[config.mk]
export PLATFORM = asap7
export DESIGN_NAME = inv_pipe
export DESIGN_NICKNAME = d
export VERILOG_FILES = /design/src/rtl/inv_pipe.sv
export SDC_FILE = /design/constraint.sdc
export NUM_CORES = 1
export LEC_CHECK = 0
export BUFFER_PORTS_ARGS = -buffer_cell BUFx2_ASAP7_75t_R
export CORE_MARGIN = 1
export CORE_UTILIZATION = 54
export CORNER = WC
export DETAILED_ROUTE_END_ITERATION = 8
export HOLD_SLACK_MARGIN = 6.0
export PLACE_DENSITY = 0.8
export SETUP_SLACK_MARGIN = 50.0
export SLEW_MARGIN = 10
export SYNTH_ARGS = -nofsm -noshare
export SYNTH_HDL_FRONTEND = slang
export SYNTH_SLANG_ARGS = --single-unit
[constraint.sdc]
# times in ps, capacitances in fF
create_clock -name clk -period 1223 [get_ports clk]
set_input_delay 183.45 -clock clk [delete_from_list [all_inputs] [get_ports clk]]
set_output_delay 183.45 -clock clk [all_outputs]
set_load 2 [all_outputs]
[src/rtl/inv_pipe.sv]
// inv_pipe: pipelined per-beat conditional bit inverter with valid/ready handshake,
// saturating completed-beat counter and sticky reserved-mode flag.
module inv_pipe #(
    parameter int WIDTH = 8,
    parameter int DEPTH = 2,
    parameter int CNT_W = 16
) (
    input  logic             clk,
    input  logic             rst_n,
    input  logic [WIDTH-1:0] in_data,
    input  logic [WIDTH-1:0] in_mask,
    input  logic [1:0]       in_mode,
    input  logic             in_valid,
    output logic             in_ready,
    output logic [WIDTH-1:0] out_data,
    output logic             out_valid,
    input  logic             out_ready,
    output logic [CNT_W-1:0] beat_cnt,
    output logic             mode_err
);
    logic [DEPTH-1:0] v;
    logic [WIDTH-1:0] d [DEPTH];
    logic [WIDTH-1:0] xf;
    logic stall;
    assign stall     = v[DEPTH-1] && !out_ready;
    assign in_ready  = !stall;
    assign out_valid = v[DEPTH-1];
    assign out_data  = d[DEPTH-1];
    always_comb xf = (in_mode == 2'd1) ? ~in_data : (in_mode == 2'd2) ? (in_data ^ in_mask) : in_data;
    // Stage data only loads behind a valid beat, so the last stage holds its value across bubbles.
    always_ff @(posedge clk) begin
        if (!rst_n) begin
            v        <= '0;
            for (int i = 0; i < DEPTH; i++) d[i] <= '0;
            beat_cnt <= '0;
            mode_err <= 1'b0;
        end else begin
            if (!stall) begin
                v[0] <= in_valid;
                if (in_valid) d[0] <= xf;
                for (int i = 1; i < DEPTH; i++) begin
                    v[i] <= v[i-1];
                    if (v[i-1]) d[i] <= d[i-1];
                end
                if (in_valid && in_mode == 2'd3) mode_err <= 1'b1;
            end
            if (out_valid && out_ready && beat_cnt != '1) beat_cnt <= beat_cnt + 1'b1;
        end
    end
endmodule

[asap7_excerpts/config.mk]
# From asap7/config.mk (excerpt)
# A value set with ?= is a default, which the design's own settings replace.
export DONT_USE_CELLS          = *x1p*_ASAP7* *xp*_ASAP7*
export DONT_USE_CELLS          += SDF* ICG*
export IO_PLACER_H             ?= M4
export IO_PLACER_V             ?= M5
export MIN_ROUTING_LAYER       ?= M2
export MIN_CLK_ROUTING_LAYER   ?= M4
export MAX_ROUTING_LAYER       ?= M7
[asap7_excerpts/tech.lef]
# From asap7/lef/asap7_tech_1x_201209.lef (excerpt)
LAYER M2
  TYPE ROUTING ;
  DIRECTION HORIZONTAL ;
  WIDTH 0.018 ;
  PITCH 0.045 0.036 ;
END M2
LAYER M3
  TYPE ROUTING ;
  DIRECTION VERTICAL ;
  PITCH 0.036 ;
  WIDTH 0.018 ;
END M3
LAYER M4
  TYPE ROUTING ;
  DIRECTION HORIZONTAL ;
  PITCH 0.048 ;
  WIDTH 0.024 ;
END M4
LAYER M5
  TYPE ROUTING ;
  DIRECTION VERTICAL ;
  PITCH 0.048 ;
  WIDTH 0.024 ;
END M5
LAYER M6
  TYPE ROUTING ;
  DIRECTION HORIZONTAL ;
  PITCH 0.064 ;
  WIDTH 0.032 ;
END M6
LAYER M7
  TYPE ROUTING ;
  DIRECTION VERTICAL ;
  PITCH 0.064 ;
  WIDTH 0.032 ;
  TYPE ROUTING ;
  DIRECTION VERTICAL ;
END M7
# From asap7/lef/asap7sc7p5t_28_R_1x_220121a.lef (excerpt)
SITE asap7sc7p5t
  CLASS CORE ;
  SIZE 0.054 BY 0.270 ;
END asap7sc7p5t
[asap7_excerpts/setRC.tcl]
# From asap7/setRC.tcl (excerpt)
# kohm/um and fF/um, for estimates until the routed wires are extracted.
set_layer_rc -layer M2 -resistance 4.62311E-02 -capacitance 1.84542E-01
set_layer_rc -layer M3 -resistance 3.63251E-02 -capacitance 1.53955E-01
set_layer_rc -layer M4 -resistance 2.03083E-02 -capacitance 1.89434E-01
set_layer_rc -layer M5 -resistance 1.93005E-02 -capacitance 1.71593E-01
set_layer_rc -layer M6 -resistance 1.18619E-02 -capacitance 1.76146E-01
set_layer_rc -layer M7 -resistance 1.25311E-02 -capacitance 1.47030E-01
set_wire_rc -signal -resistance 3.23151E-02 -capacitance 1.73323E-01
set_wire_rc -clock -resistance 5.13971E-02 -capacitance 1.44549E-01
[asap7_excerpts/cells.lib]
/* An excerpt, not the whole library; the values are those that the flow read. Cells: for some kinds
   of gate, the type with the most instances after synthesis of the first run. Some cells of the
   worst setup path after synthesis of the first run are included. Some of that path's arcs have
   their delay table, in full. Of an arc's conditions, only those that set its delay on the path are
   kept. Units and nominal conditions, the same in each file, are given once. Everything else is
   left out. */
/* asap7/lib/NLDM/asap7sc7p5t_AO_RVT_SS_nldm_211120.lib.gz */
library (asap7sc7p5t_AO_RVT_SS_nldm_211120) {
  delay_model : table_lookup;
  capacitive_load_unit (1,ff);
  leakage_power_unit : "1pW";
  time_unit : "1ps";
  voltage_unit : "1V";
  input_threshold_pct_fall : 50;
  input_threshold_pct_rise : 50;
  nom_temperature : 100;
  nom_voltage : 0.63;
  output_threshold_pct_fall : 50;
  output_threshold_pct_rise : 50;
  slew_lower_threshold_pct_fall : 10;
  slew_lower_threshold_pct_rise : 10;
  slew_upper_threshold_pct_fall : 90;
  slew_upper_threshold_pct_rise : 90;
  operating_conditions (PVT_0P63V_100C) {
    process : 1;
    temperature : 100;
    voltage : 0.63;
  }
  lu_table_template (delay_template_7x7_x1) {
    variable_1 : input_net_transition;
    variable_2 : total_output_net_capacitance;
  }
  cell (AO32x1_ASAP7_75t_R) {
    area : 0.11664;
    pin (Y) {
      direction : output;
      function : "(A1 * A2 * A3) + (B1 * B2)";
      max_capacitance : 46.08;
      timing () {
        related_pin : "A3";
        timing_sense : positive_unate;
        timing_type : combinational;
        when : "(A1 * A2 * B1 * !B2)";
        cell_fall (delay_template_7x7_x1) {
          index_1 ("5, 10, 20, 40, 80, 160, 320");
          index_2 ("0.72, 1.44, 2.88, 5.76, 11.52, 23.04, 46.08");
          values ( \
            "44.4939, 49.8004, 58.4965, 73.722, 102.257, 158.285, 269.835", \
            "45.9461, 51.251, 59.9809, 75.2034, 103.741, 159.765, 271.318", \
            "48.4796, 53.771, 62.5539, 77.7741, 106.299, 162.331, 273.888", \
            "53.504, 58.8017, 67.57, 82.8114, 111.348, 167.387, 278.94", \
            "62.8079, 68.22, 76.9669, 92.2749, 120.799, 176.807, 288.352", \
            "76.1935, 81.9208, 91.1528, 106.802, 135.668, 191.775, 303.288", \
            "96.0535, 102.379, 112.27, 128.566, 157.689, 214.072, 325.856" \
          );
        }
      }
    }
    pin (A1) {
      direction : input;
      capacitance : 0.466978;
    }
    pin (A2) {
      direction : input;
      capacitance : 0.382854;
    }
    pin (A3) {
      direction : input;
      capacitance : 0.431154;
    }
    pin (B1) {
      direction : input;
      capacitance : 0.415392;
    }
    pin (B2) {
      direction : input;
      capacitance : 0.373094;
    }
  }
}
/* asap7/lib/NLDM/asap7sc7p5t_INVBUF_RVT_SS_nldm_220122.lib.gz */
library (asap7sc7p5t_INVBUF_RVT_SS_nldm_211120) {
  lu_table_template (delay_template_7x7_x1) {
    variable_1 : input_net_transition;
    variable_2 : total_output_net_capacitance;
  }
  cell (INVx1_ASAP7_75t_R) {
    area : 0.04374;
    leakage_power () {
      value : 707.158;
    }
    pin (Y) {
      direction : output;
      function : "!A";
      max_capacitance : 46.08;
      timing () {
        related_pin : "A";
        timing_sense : negative_unate;
        timing_type : combinational;
        cell_rise (delay_template_7x7_x1) {
          index_1 ("5, 10, 20, 40, 80, 160, 320");
          index_2 ("0.72, 1.44, 2.88, 5.76, 11.52, 23.04, 46.08");
          values ( \
            "9.93603, 14.6233, 23.8787, 42.3144, 79.1168, 152.711, 299.817", \
            "11.7055, 16.4251, 25.6911, 44.1006, 80.8881, 154.471, 301.598", \
            "15.21, 20.0288, 29.3156, 47.7034, 84.4857, 158.116, 305.027", \
            "20.1677, 26.8262, 36.9058, 55.3468, 92.0173, 165.379, 312.396", \
            "26.7299, 36.0015, 49.924, 70.5385, 107.323, 180.453, 327.172", \
            "35.0102, 47.861, 67.3146, 96.2208, 137.845, 211.234, 357.597", \
            "45.5214, 63.2034, 89.6068, 130.32, 188.379, 272.288, 419.513" \
          );
        }
      }
    }
    pin (A) {
      direction : input;
      capacitance : 0.578766;
    }
  }
}
/* asap7/lib/NLDM/asap7sc7p5t_SEQ_RVT_SS_nldm_220123.lib */
library (asap7sc7p5t_SEQ_RVT_SS_nldm_220123) {
  cell (DFFHQNx1_ASAP7_75t_R) {
    area : 0.2916;
    leakage_power () {
      value : 3148.24;
    }
    pin (QN) {
      direction : output;
      function : "IQN";
      max_capacitance : 46.08;
    }
    pin (CLK) {
      direction : input;
      capacitance : 0.446638;
    }
    pin (D) {
      direction : input;
      capacitance : 0.524726;
    }
    ff (IQN,IQNN) {
      clocked_on : "CLK";
      next_state : "!D";
    }
  }
}
/* asap7/lib/NLDM/asap7sc7p5t_SIMPLE_RVT_SS_nldm_211120.lib.gz */
library (asap7sc7p5t_SIMPLE_RVT_SS_nldm_211120) {
  lu_table_template (delay_template_7x7_x1) {
    variable_1 : input_net_transition;
    variable_2 : total_output_net_capacitance;
  }
  cell (AND3x1_ASAP7_75t_R) {
    area : 0.08748;
    leakage_power () {
      value : 1507.8;
    }
    pin (Y) {
      direction : output;
      function : "(A * B * C)";
      max_capacitance : 46.08;
    }
    pin (A) {
      direction : input;
      capacitance : 0.548668;
    }
    pin (B) {
      direction : input;
      capacitance : 0.511133;
    }
    pin (C) {
      direction : input;
      capacitance : 0.510343;
    }
  }
  cell (OR3x1_ASAP7_75t_R) {
    area : 0.08748;
    pin (Y) {
      direction : output;
      function : "(A) + (B) + (C)";
      max_capacitance : 46.08;
      timing () {
        related_pin : "B";
        timing_sense : positive_unate;
        timing_type : combinational;
        cell_fall (delay_template_7x7_x1) {
          index_1 ("5, 10, 20, 40, 80, 160, 320");
          index_2 ("0.72, 1.44, 2.88, 5.76, 11.52, 23.04, 46.08");
          values ( \
            "42.4077, 47.9222, 56.9502, 72.4398, 101.04, 156.972, 268.35", \
            "43.5176, 49.032, 58.0555, 73.559, 102.169, 158.074, 269.471", \
            "45.6194, 51.1394, 60.1678, 75.676, 104.29, 160.214, 271.598", \
            "49.9718, 55.5064, 64.4964, 80.0209, 108.62, 164.55, 275.939", \
            "57.4705, 63.2275, 72.5394, 88.192, 116.881, 172.776, 284.184", \
            "68.266, 74.3146, 83.9435, 100.062, 129.31, 185.488, 296.961", \
            "84.5039, 91.0734, 101.278, 117.925, 147.395, 203.894, 316.015" \
          );
        }
      }
    }
    pin (A) {
      direction : input;
      capacitance : 0.549179;
    }
    pin (B) {
      direction : input;
      capacitance : 0.510903;
    }
    pin (C) {
      direction : input;
      capacitance : 0.511424;
    }
  }
}
# Cells and area after synthesis of the first run, for the excerpt's cell types
synth_cells_by_type:
  columns: ["cell", "n", "area_um2"]
  rows:
  - ["INVx1", 42, 1.837]
  - ["DFFHQNx1", 35, 10.206]
  - ["AND3x1", 28, 2.449]
  - ["OR3x1", 11, 0.962]
  - ["AO32x1", 9, 1.050]
  - ["types not in the excerpt (20)", 111, 11.474]
  - ["all cells", 236, 27.979]

# Worst setup path after synthesis of the first run, arc by arc
# Ideal clock, no wire load.
synth_launch:
  kind: "in2reg"
  port_arrival_ps: 183.5
synth_arcs:
  columns: ["cell", "pins", "edge_in_out", "input_transition_ps", "load_cap_fF", "cell_delay_ps", "t_out_ps"]
  rows:
  - ["INVx1", "A->Y", "fall->rise", 0.0, 5.04, 35.9, 219.4]
  - ["NOR2x1", "B->Y", "rise->fall", 74.9, 3.57, 48.8, 268.2]
  - ["BUFx2", "A->Y", "fall->fall", 52.1, 9.17, 64.6, 332.8]
  - ["OR3x1", "B->Y", "fall->fall", 52.5, 0.43, 50.0, 382.8]
  - ["AO32x1", "A3->Y", "fall->fall", 16.6, 0.51, 46.0, 428.9]
  - ["BUFx2", "A->Y", "fall->fall", 16.6, 0.52, 28.8, 457.6]
synth_capture:
  arrival_ps: 457.6
  t_required_ps: 1214.5
  slack_ps: 756.9

==> results of run 1 <==
cells by family after synthesis:
logic type | Yosys count | share of synthesized area (%)
buf+inv | 70 | 14.4
compound gates | 48 | 20.2
flops | 35 | 36.5
simple gates | 83 | 28.9
power by group:
part           switching (mW)  internal [mW]
combinational         0.00353        0.00305
clock                 0.00859        0.00717
sequential           0.000374         0.0280
total                  0.0125         0.0382
through the flow:
| step | power [mW] | setup slack [ps] | cells | cell area (sq um) |
|---|---|---|---|---|
| global placement | 0.0364 | 707 | 308 | 30.8 |
| floorplan | 0.0353 | 757 | 236 | 28.0 |
| global route | 0.0524 | 695 | 316 | 31.5 |
| finish | 0.0510 | 705 | 316 | 31.5 |
| CTS | 0.0512 | 705 | 316 | 31.5 |
| detailed placement | 0.0365 | 706 | 308 | 30.8 |
cell type report:
| class | instances | area [sq um] | area share [%] |
|---|---|---|---|
| flip-flops and latches | 35 | 10.2 | 32.4 |
| multi-input cells | 131 | 13.7 | 43.6 |
| repair buffers | 48 | 3.50 | 11.1 |
| well taps | 52 | 1.52 | 4.81 |
| inverters | 42 | 1.84 | 5.83 |
| clock buffers | 8 | 0.714 | 2.27 |
flip-flops by register name, indices dropped and copies added, names as in the netlist:
name	flops
mode_err	1
beat_cnt	16
d	16
v	2
cells in the final DEF (no fill, tap or decap):
master / netlist / final
BUFx2_ASAP7_75t_R: 26 / 55
NOR3x1_ASAP7_75t_R: 5 / 5
NAND2x1_ASAP7_75t_R: 4 / 4
NAND3x1_ASAP7_75t_R: 1 / 1
OA21x2_ASAP7_75t_R: 8 / 8
AO31x2_ASAP7_75t_R: 4 / 4
AO21x1_ASAP7_75t_R: 14 / 14
OAI21x1_ASAP7_75t_R: 8 / 8
AND2x2_ASAP7_75t_R: 4 / 4
OA211x2_ASAP7_75t_R: 3 / 3
BUFx10_ASAP7_75t_R: 0 / 1
AND3x2_ASAP7_75t_R: 1 / 1
AND3x1_ASAP7_75t_R: 28 / 28
OR2x2_ASAP7_75t_R: 3 / 3
INVx1_ASAP7_75t_R: 42 / 42
AO32x1_ASAP7_75t_R: 9 / 9
AOI21x1_ASAP7_75t_R: 1 / 1
DFFHQNx1_ASAP7_75t_R: 35 / 35
AND4x1_ASAP7_75t_R: 2 / 2
OA221x2_ASAP7_75t_R: 1 / 1
OR3x1_ASAP7_75t_R: 11 / 11
NOR2x1_ASAP7_75t_R: 8 / 8
AND5x1_ASAP7_75t_R: 4 / 4
OR4x1_ASAP7_75t_R: 8 / 8
OR5x1_ASAP7_75t_R: 4 / 4
cell usage after synthesis:
cell,number,area (sq um)
AOI21x1_ASAP7_75t_R,1,0.117
OR5x1_ASAP7_75t_R,4,0.467
OR4x1_ASAP7_75t_R,8,0.816
OAI21x1_ASAP7_75t_R,8,0.933
AO32x1_ASAP7_75t_R,9,1.05
OA21x2_ASAP7_75t_R,8,0.816
AO21x1_ASAP7_75t_R,14,1.22
OA221x2_ASAP7_75t_R,1,0.233
NOR3x1_ASAP7_75t_R,5,0.802
OR3x1_ASAP7_75t_R,11,0.962
DFFHQNx1_ASAP7_75t_R,35,10.2
AND4x1_ASAP7_75t_R,2,0.204
BUFx2_ASAP7_75t_R,26,1.90
NAND3x1_ASAP7_75t_R,1,0.160
AND3x1_ASAP7_75t_R,28,2.45
OA211x2_ASAP7_75t_R,3,0.350
NOR2x1_ASAP7_75t_R,8,0.700
AND2x2_ASAP7_75t_R,4,0.350
BUFx6f_ASAP7_75t_R,2,0.292
AND3x2_ASAP7_75t_R,1,0.102
OR2x2_ASAP7_75t_R,3,0.262
AND5x1_ASAP7_75t_R,4,0.467
AO31x2_ASAP7_75t_R,4,0.933
NAND2x1_ASAP7_75t_R,4,0.350
INVx1_ASAP7_75t_R,42,1.84
critical path: stages:
cell and delay, ps:
BUFx2_ASAP7_75t_R 33, NOR2x1_ASAP7_75t_R 32, INVx1_ASAP7_75t_R 40, BUFx2_ASAP7_75t_R 44
metal layers:
metal / track usage [%] / wire, microns
M2: 15.2 / 177
M3: 14.3 / 225
M4: 3.09 / 51
M5: 3.63 / 26
M6: 0 / 0
M7: 0 / 0
path summary, 6_finish.rpt:
path	from	end	depth (start not counted)
min reg2reg	d[0][0]	d[0][0]	2
min	d[0][0]	d[0][0]	2
max	out_ready	in_ready	4
max reg2reg	beat_cnt[8]	beat_cnt[4]	4
==> impl_metrics.json, run 1 <==
{
  "cts_resized": 0,
  "timing.critical_path.to_type": "output pin",
  "grt_setup_unrepaired": "no",
  "initialDrtViolationCount": 45,
  "final_core_area_utilization_pct": 63.0,
  "grt_use_total_pct": 7.38,
  "postSynthCellCount": 236,
  "htree_num_levels": 2,
  "final_layout_size_suffix_gt1_share_pct": 30.3,
  "post_drt_wl_per_cell_microns": 1.52,
  "grt_remaining_overflow": 0,
  "grt_first_pass_wirelength_microns": 823,
  "timing_worst_setup_path_type": "input port to output pin",
  "synth.lib_cells_used.distinct": 25,
  "clk-insertion-delay-late_ps": 77,
  "hold_ws_ps": 93.6,
  "tritoncts.num_buffers": 5,
  "total_routed_wirelength_microns": 480,
  "cts_num_sinks": 35,
  "route.detailed.drc": 0,
  "num_rows": 26,
  "die_h_microns": 9.20,
  "worst_ep_arrival_time_ps": 334,
  "buffer_ports.inserted": 48,
  "number_of_global_route_vias_before_repair": 1966,
  "least_margin_pin_slew_ps": 210,
  "ff2ff_setup_slack_ps": 756,
  "synth-seq-area-share_pct": 36.5,
  "avgViaCountPerCell": 6.59,
  "gp_routability_congestion": 0.530,
  "tightest_slew_margin_relative_to_the_limit_pct": 34.3,
  "die-width_microns": 9.20,
  "placeableCoreArea_sq_um": 50.0,
  "post_synth_instance_area_sq_um": 28.0,
  "num_io_pins": 49,
  "max_cap_violations": 0,
  "timing_hold_violations_final": 0,
  "maxClockFrequency_ghz": 1.93,
  "worst-endpoint-required_ps": 1040,
  "fin_setup_tns_ps": 0,
  "fillerInstances": 291,
  "timing.critical_path.fanout_max": 7,
  "final_min_period_over_clock_period_pct": 42.3,
  "synth.ff_latch_count": 35,
  "finalCriticalPeriod_ps": 518,
  "pin_count_of_the_biggest_net_entering_global_routing": 32,
  "postCtsHoldBufs": 0,
  "power_density_nw_per_um2": 1620,
  "start_util_pct": 55.9,
  "hpwlAfterDp_microns": 381,
  "status": "finished, final reports clean",
  "via_count": 2081,
  "worstSetupStartpointType": "input port",
  "dieArea_sq_um": 84.6,
  "cts.reportedPaths.clkPinSlew_ps": 49,
  "worst_hold_path_type": "flop to flop",
  "nets": 285,
  "antenna-diode-count": 0,
  "finalSetupViolCount": 0,
  "final-max-slew-violation-count": 0,
  "cts_post_setup_buffers_inserted": 0,
  "worst_clock_skew_ps": 6.36,
  "ant_nets": 0,
  "power_leakage_nw": 370,
  "area_growth_syn_to_layout_pct": 12.7,
  "postSynthAreaPerCell_sq_um": 0.119,
  "drt_pre_antenna_iters": 3,
  "cts_tree": "done",
  "yosysWarningCount": 1,
  "worst_ir_drop_vdd_mv": 0.391,
  "root_buffer": "BUFx2_ASAP7_75t_R",
  "cts-root-to-sink-buffers": 2,
  "synth.net_count": 258
}
No activity file was read; power rests on OpenSTA's default activity.
==> inputs of run 2 (changes only) <==
--- a/config.mk
+++ b/config.mk
@@ -7,11 +7,11 @@
 export LEC_CHECK = 0
 export BUFFER_PORTS_ARGS = -buffer_cell BUFx2_ASAP7_75t_R
 export CORE_MARGIN = 1
-export CORE_UTILIZATION = 54
+export CORE_UTILIZATION = 49
 export CORNER = WC
 export DETAILED_ROUTE_END_ITERATION = 8
 export HOLD_SLACK_MARGIN = 6.0
-export PLACE_DENSITY = 0.8
+export PLACE_DENSITY = 0.77
 export SETUP_SLACK_MARGIN = 50.0
 export SLEW_MARGIN = 10
 export SYNTH_ARGS = -nofsm -noshare
==> constraint.sdc (replaced) <==
# times in ps, capacitances in fF
create_clock -name clk -period 425 [get_ports clk]
set_input_delay 63.75 -clock clk [delete_from_list [all_inputs] [get_ports clk]]
set_output_delay 63.75 -clock clk [all_outputs]
set_load 2 [all_outputs]
==> impl_metrics.json, run 2 (synthesis gave the netlist of run 1 again) <==
{
  "tightest_slew_margin_relative_to_the_limit_pct": 34.1,
  "worst_hold_path_type": "input port to flop",
  "number_of_global_route_vias_before_repair": 2008,
  "total_power_mw": 0.144,
  "antenna-diode-count": 0,
  "cts-root-to-sink-buffers": 2,
  "crit_path_max_incr_delay_ps": 103,
  "finalCriticalPeriod_ps": 374,
  "final_layout_size_suffix_gt1_share_pct": 36.6,
  "detailed_place.area_sq_um": 32.0,
  "least_margin_pin_slew_ps": 211,
  "cts_num_sinks": 35,
  "final.setup.worst_slack_ps": 51.0,
  "post-place-ws_ps": 38.6,
  "route.detailed.drc": 0,
  "worst_clock_skew_ps": 7.18,
  "grt_first_pass_wirelength_microns": 851,
  "critical-path-slowest-cell": "DFFHQNx1_ASAP7_75t_R",
  "worstSetupStartpointType": "flop",
  "total_routed_wirelength_microns": 523,
  "via_count": 2204,
  "largest_registers": "beat_cnt: 16 flops, d: 16 flops, v: 2 flops",
  "dp_cells": 326,
  "timing.critical_path.to_type": "flop",
  "num_rows": 27,
  "timing.critical_path.fanout_max": 6,
  "grt_remaining_overflow": 0,
  "die-width_microns": 9.56,
  "final-max-slew-violation-count": 0,
  "power_frac_clock_pct": 29.3,
  "placeableCoreArea_sq_um": 54.7,
  "status": "finished, final reports clean",
  "hpwlAfterDp_microns": 402,
  "num_io_pins": 49,
  "final_core_area_utilization_pct": 61.2,
  "avgViaCountPerCell": 6.41,
  "comb_power_share_pct": 14.0,
  "tritoncts.num_buffers": 5,
  "postCtsHoldBufs": 0,
  "final_min_period_over_clock_period_pct": 88.0,
  "power_frac_seq_pct": 56.7,
  "final_cell_mix": "BUFx2_ASAP7_75t_R, INVx1_ASAP7_75t_R, DFFHQNx1_ASAP7_75t_R",
  "cts.reportedPaths.clkPinSlew_ps": 50,
  "worst-endpoint-required_ps": 496,
  "root_buffer": "BUFx2_ASAP7_75t_R",
  "die_h_microns": 9.56,
  "power_density_nw_per_um2": 4290,
  "fin_setup_tns_ps": 0,
  "power_leakage_nw": 410,
  "intPower_mw": 0.107,
  "netSwitchingFraction_pct": 24.9,
  "critical_path_buf_inv_count": 1,
  "grt_setup_unrepaired": "yes",
  "finalSetupViolCount": 0,
  "area_growth_syn_to_layout_pct": 19.7,
  "cpLargestDelayFamily": "simple AND/OR/NAND/NOR gates",
  "htree_num_levels": 2,
  "gp_routability_congestion": 0.530,
  "hold_ws_ps": 19.2,
  "timing_worst_setup_path_type": "flop to flop",
  "max_cap_violations": 0,
  "layout_commonest_cell": "BUFx2_ASAP7_75t_R",
  "post_drt_wl_per_cell_microns": 1.52,
  "pin_count_of_the_biggest_net_entering_global_routing": 30,
  "worst_ir_drop_vdd_mv": 1.08,
  "nets": 311,
  "timing_hold_violations_final": 0,
  "drt_pre_antenna_iters": 4,
  "clk-insertion-delay-late_ps": 75,
  "power.net_switching_mw": 0.0358,
  "buffer_ports.inserted": 48,
  "postLayoutCellArea_sq_um": 33.5,
  "worst_ep_arrival_time_ps": 445,
  "cts_tree": "done",
  "layout.cells.non_filler": 344,
  "ant_nets": 0,
  "initialDrtViolationCount": 29,
  "start_util_pct": 51.1,
  "crit_path_cell_trace": "OR4x1 -> OR4x1 -> BUFx3 -> AO21x1 -> OA211x2",
  "dieArea_sq_um": 91.3,
  "crit_top_cell": "OR4x1_ASAP7_75t_R",
  "maxClockFrequency_ghz": 2.67,
  "grt_use_total_pct": 7.24
}
## run 2: path summary, 6_finish.rpt
| path | start | end | slack [ps] | cells past startpoint |
|---|---|---|---|---|
| max | beat_cnt[14] | beat_cnt[1] | 51 | 5 |
| min | in_mode[0] | mode_err | 19 | 2 |
| max reg2reg | beat_cnt[14] | beat_cnt[1] | 51 | 5 |
| min reg2reg | d[0][0] | d[0][0] | 94 | 2 |
## run 2: per-layer routing
layer / part of all wire, % / wire length (microns) / global-route usage [%] / up-vias
M7: 0 / 0 / 0 / -
M6: 0 / 0 / 0 / 0
M5: 4.0 / 21 / 2.83 / 0
M4: 12 / 64 / 3.58 / 31
M3: 46 / 238 / 13.2 / 143
M2: 38 / 199 / 16.0 / 1119
M1: - / - / - / 911
## run 2: what timing repair did
item / in CTS / in global routing
pin swaps: 1 / 2
setup buffers: 3 / 6
endpoints found under the setup margin: 8 / 7
gates resized for setup: 2 / 0
cloned: 0 / 1
## run 2: cell type report
class                      instances  area, sq um
sequential                        35         10.2
inverter                          42         1.84
multi-input combinational        132         13.9
timing repair buffer              73         5.35
tap                               54         1.57
clock buffer                       8        0.671
fill                             305         21.2
## run 2: power by group through the flow
stage	Combinational [mW]	Sequential (mW)	Clock, mW
6_report	0.0201	0.0815	0.0421
3_5_place_dp	0.0199	0.0848	0
4_1_cts	0.0199	0.0815	0.0430
3_3_place_gp	0.0197	0.0848	0
2_1_floorplan	0.0162	0.0849	0
5_1_grt	0.0213	0.0816	0.0451
==> inputs of run 3 (changes only) <==
--- a/config.mk
+++ b/config.mk
@@ -5,13 +5,13 @@
 export SDC_FILE = /design/constraint.sdc
 export NUM_CORES = 1
 export LEC_CHECK = 0
-export BUFFER_PORTS_ARGS = -buffer_cell BUFx2_ASAP7_75t_R
 export CORE_MARGIN = 1
-export CORE_UTILIZATION = 49
+export CORE_UTILIZATION = 54
 export CORNER = WC
 export DETAILED_ROUTE_END_ITERATION = 8
+export DONT_BUFFER_PORTS = 1
 export HOLD_SLACK_MARGIN = 6.0
-export PLACE_DENSITY = 0.77
+export PLACE_DENSITY = 0.74
 export SETUP_SLACK_MARGIN = 50.0
 export SLEW_MARGIN = 10
 export SYNTH_ARGS = -nofsm -noshare
==> impl_metrics.json, run 3 (synthesis gave the netlist of run 1 again) <==
{
  "status": "finished, final reports clean",
  "initialDrtViolationCount": 41,
  "grt_remaining_overflow": 0,
  "final.setup.worst_slack_ps": 55.9,
  "cts-root-to-sink-buffers": 2,
  "hpwlAfterDp_microns": 382,
  "via_count": 2098,
  "clk-insertion-delay-late_ps": 78,
  "nets": 278,
  "final_cell_mix": "BUFx2_ASAP7_75t_R, INVx1_ASAP7_75t_R, DFFHQNx1_ASAP7_75t_R",
  "largest_registers": "beat_cnt: 16 flops, d: 16 flops, v: 2 flops",
  "netSwitchingFraction_pct": 25.7,
  "htree_num_levels": 2,
  "comb_power_share_pct": 11.6,
  "post-place-ws_ps": 38.6,
  "cts.reportedPaths.clkPinSlew_ps": 51,
  "fin_setup_tns_ps": 0,
  "total_routed_wirelength_microns": 530,
  "root_buffer": "BUFx2_ASAP7_75t_R",
  "timing.critical_path.fanout_max": 5,
  "pin_count_of_the_biggest_net_entering_global_routing": 22,
  "power.net_switching_mw": 0.0372,
  "maxClockFrequency_ghz": 2.71,
  "least_margin_pin_slew_ps": 210,
  "grt_setup_unrepaired": "yes",
  "grt_use_total_pct": 7.69,
  "detail_route.wirelength.m2_microns": 201,
  "power_density_nw_per_um2": 4650,
  "fillerInstances": 272,
  "worst_ep_arrival_time_ps": 451,
  "timing_hold_violations_final": 0,
  "critPathLaunch": "beat_cnt[4]",
  "start_util_pct": 55.9,
  "max_cap_violations": 0,
  "antenna-diode-count": 0,
  "number_of_global_route_vias_before_repair": 1903,
  "power_leakage_nw": 352,
  "grt_first_pass_wirelength_microns": 843,
  "detailroute.wirelength.m3_microns": 228,
  "cts_tree": "done",
  "num_rows": 26,
  "route.detailed.drc": 0,
  "finalCriticalPeriod_ps": 369,
  "worst_hold_path_type": "input port to flop",
  "worst_ir_drop_vdd_mv": 1.09,
  "placeableCoreArea_sq_um": 50.0,
  "ant_nets": 0,
  "timing_worst_setup_path_type": "flop to flop",
  "gp_routability_congestion": 0.534,
  "die-width_microns": 9.20,
  "tritoncts.num_buffers": 5,
  "timing.critical_path.to_type": "flop",
  "avgViaCountPerCell": 6.79,
  "tightest_slew_margin_relative_to_the_limit_pct": 34.3,
  "power_frac_seq_pct": 56.3,
  "cts_num_sinks": 35,
  "power_frac_clock_pct": 32.0,
  "worstSetupStartpointType": "flop",
  "buffer_ports.inserted": 0,
  "worst-endpoint-required_ps": 506,
  "area_growth_syn_to_layout_pct": 11.2,
  "num_io_pins": 49,
  "die_h_microns": 9.20,
  "wl_m4_microns": 66,
  "drt_pre_antenna_iters": 2,
  "post_drt_wl_per_cell_microns": 1.72,
  "ff_to_ff_start": "beat_cnt[4]",
  "layout_commonest_cell": "BUFx2_ASAP7_75t_R",
  "final_layout_size_suffix_gt1_share_pct": 29.6,
  "timing.hold.worst.start": "out_ready",
  "intPower_mw": 0.107,
  "final-max-slew-violation-count": 0,
  "finalSetupViolCount": 0,
  "final_min_period_over_clock_period_pct": 86.9,
  "worst_clock_skew_ps": 8.05,
  "final_core_area_utilization_pct": 62.2,
  "dieArea_sq_um": 84.6,
  "hold_ws_ps": 11.6
}
-- run 3: metrics by stage --
step,power (mW),std cells,area (sq um)
6_report,0.145,309,31.1
3_5_place_dp,0.0985,275,28.4
2_1_floorplan,0.101,236,28.0
5_1_grt,0.149,309,31.1
4_1_cts,0.145,302,30.6
3_3_place_gp,0.0983,275,28.4
-- run 3: cell type report --
cell class	count	area, sq um	area share (%)
clock buffers	6	0.569	1.83
well taps	52	1.52	4.87
repair buffers	41	3.02	9.70
flip-flops and latches	35	10.2	32.8
clock inverters	2	0.175	0.562
inverters	42	1.84	5.90
multi-input cells	131	13.8	44.3
-- run 3: what timing repair did --
action                                 4_1_cts  5_1_grt
setup buffers                                7        3
pin swaps                                    1        2
resized for setup                            3        2
hold buffers                                12        4
setup endpoints to repair                    8       13
endpoints found under the hold margin       29        4
-- run 3: final timing paths --
check,to,cells after the start,slack [ps]
max,beat_cnt[1],5,56
min,v[1],2,12
max reg2reg,beat_cnt[1],5,56
min reg2reg,d[0][7],2,94
-- run 3: power groups by stage --
stage / clock network [mW] / registers (mW) / logic (mW)
after global placement: 0 / 0.0849 / 0.0134
after floorplan: 0 / 0.0849 / 0.0162
after global routing: 0.0494 / 0.0817 / 0.0179
after CTS: 0.0470 / 0.0815 / 0.0162
final: 0.0464 / 0.0815 / 0.0168
after detailed placement: 0 / 0.0849 / 0.0135
-- run 3: worst max-delay path, stage by stage, from the launching register on --
cell	delay [ps]
DFFHQNx1_ASAP7_75t_R	89
OR5x1_ASAP7_75t_R	81
OR4x1_ASAP7_75t_R	73
BUFx3_ASAP7_75t_R	42
AO21x1_ASAP7_75t_R	35
OA211x2_ASAP7_75t_R	52
-- run 3: routing by layer --
metal  GRT usage [%]  up-vias  part of all wire (%)
M7                 0        -                     0
M6                 0        0                     0
M5              3.53        0                   6.2
M4              3.76       39                    12
M3              14.1      143                    43
M2              16.4     1074                    38
M1                 -      842                     -
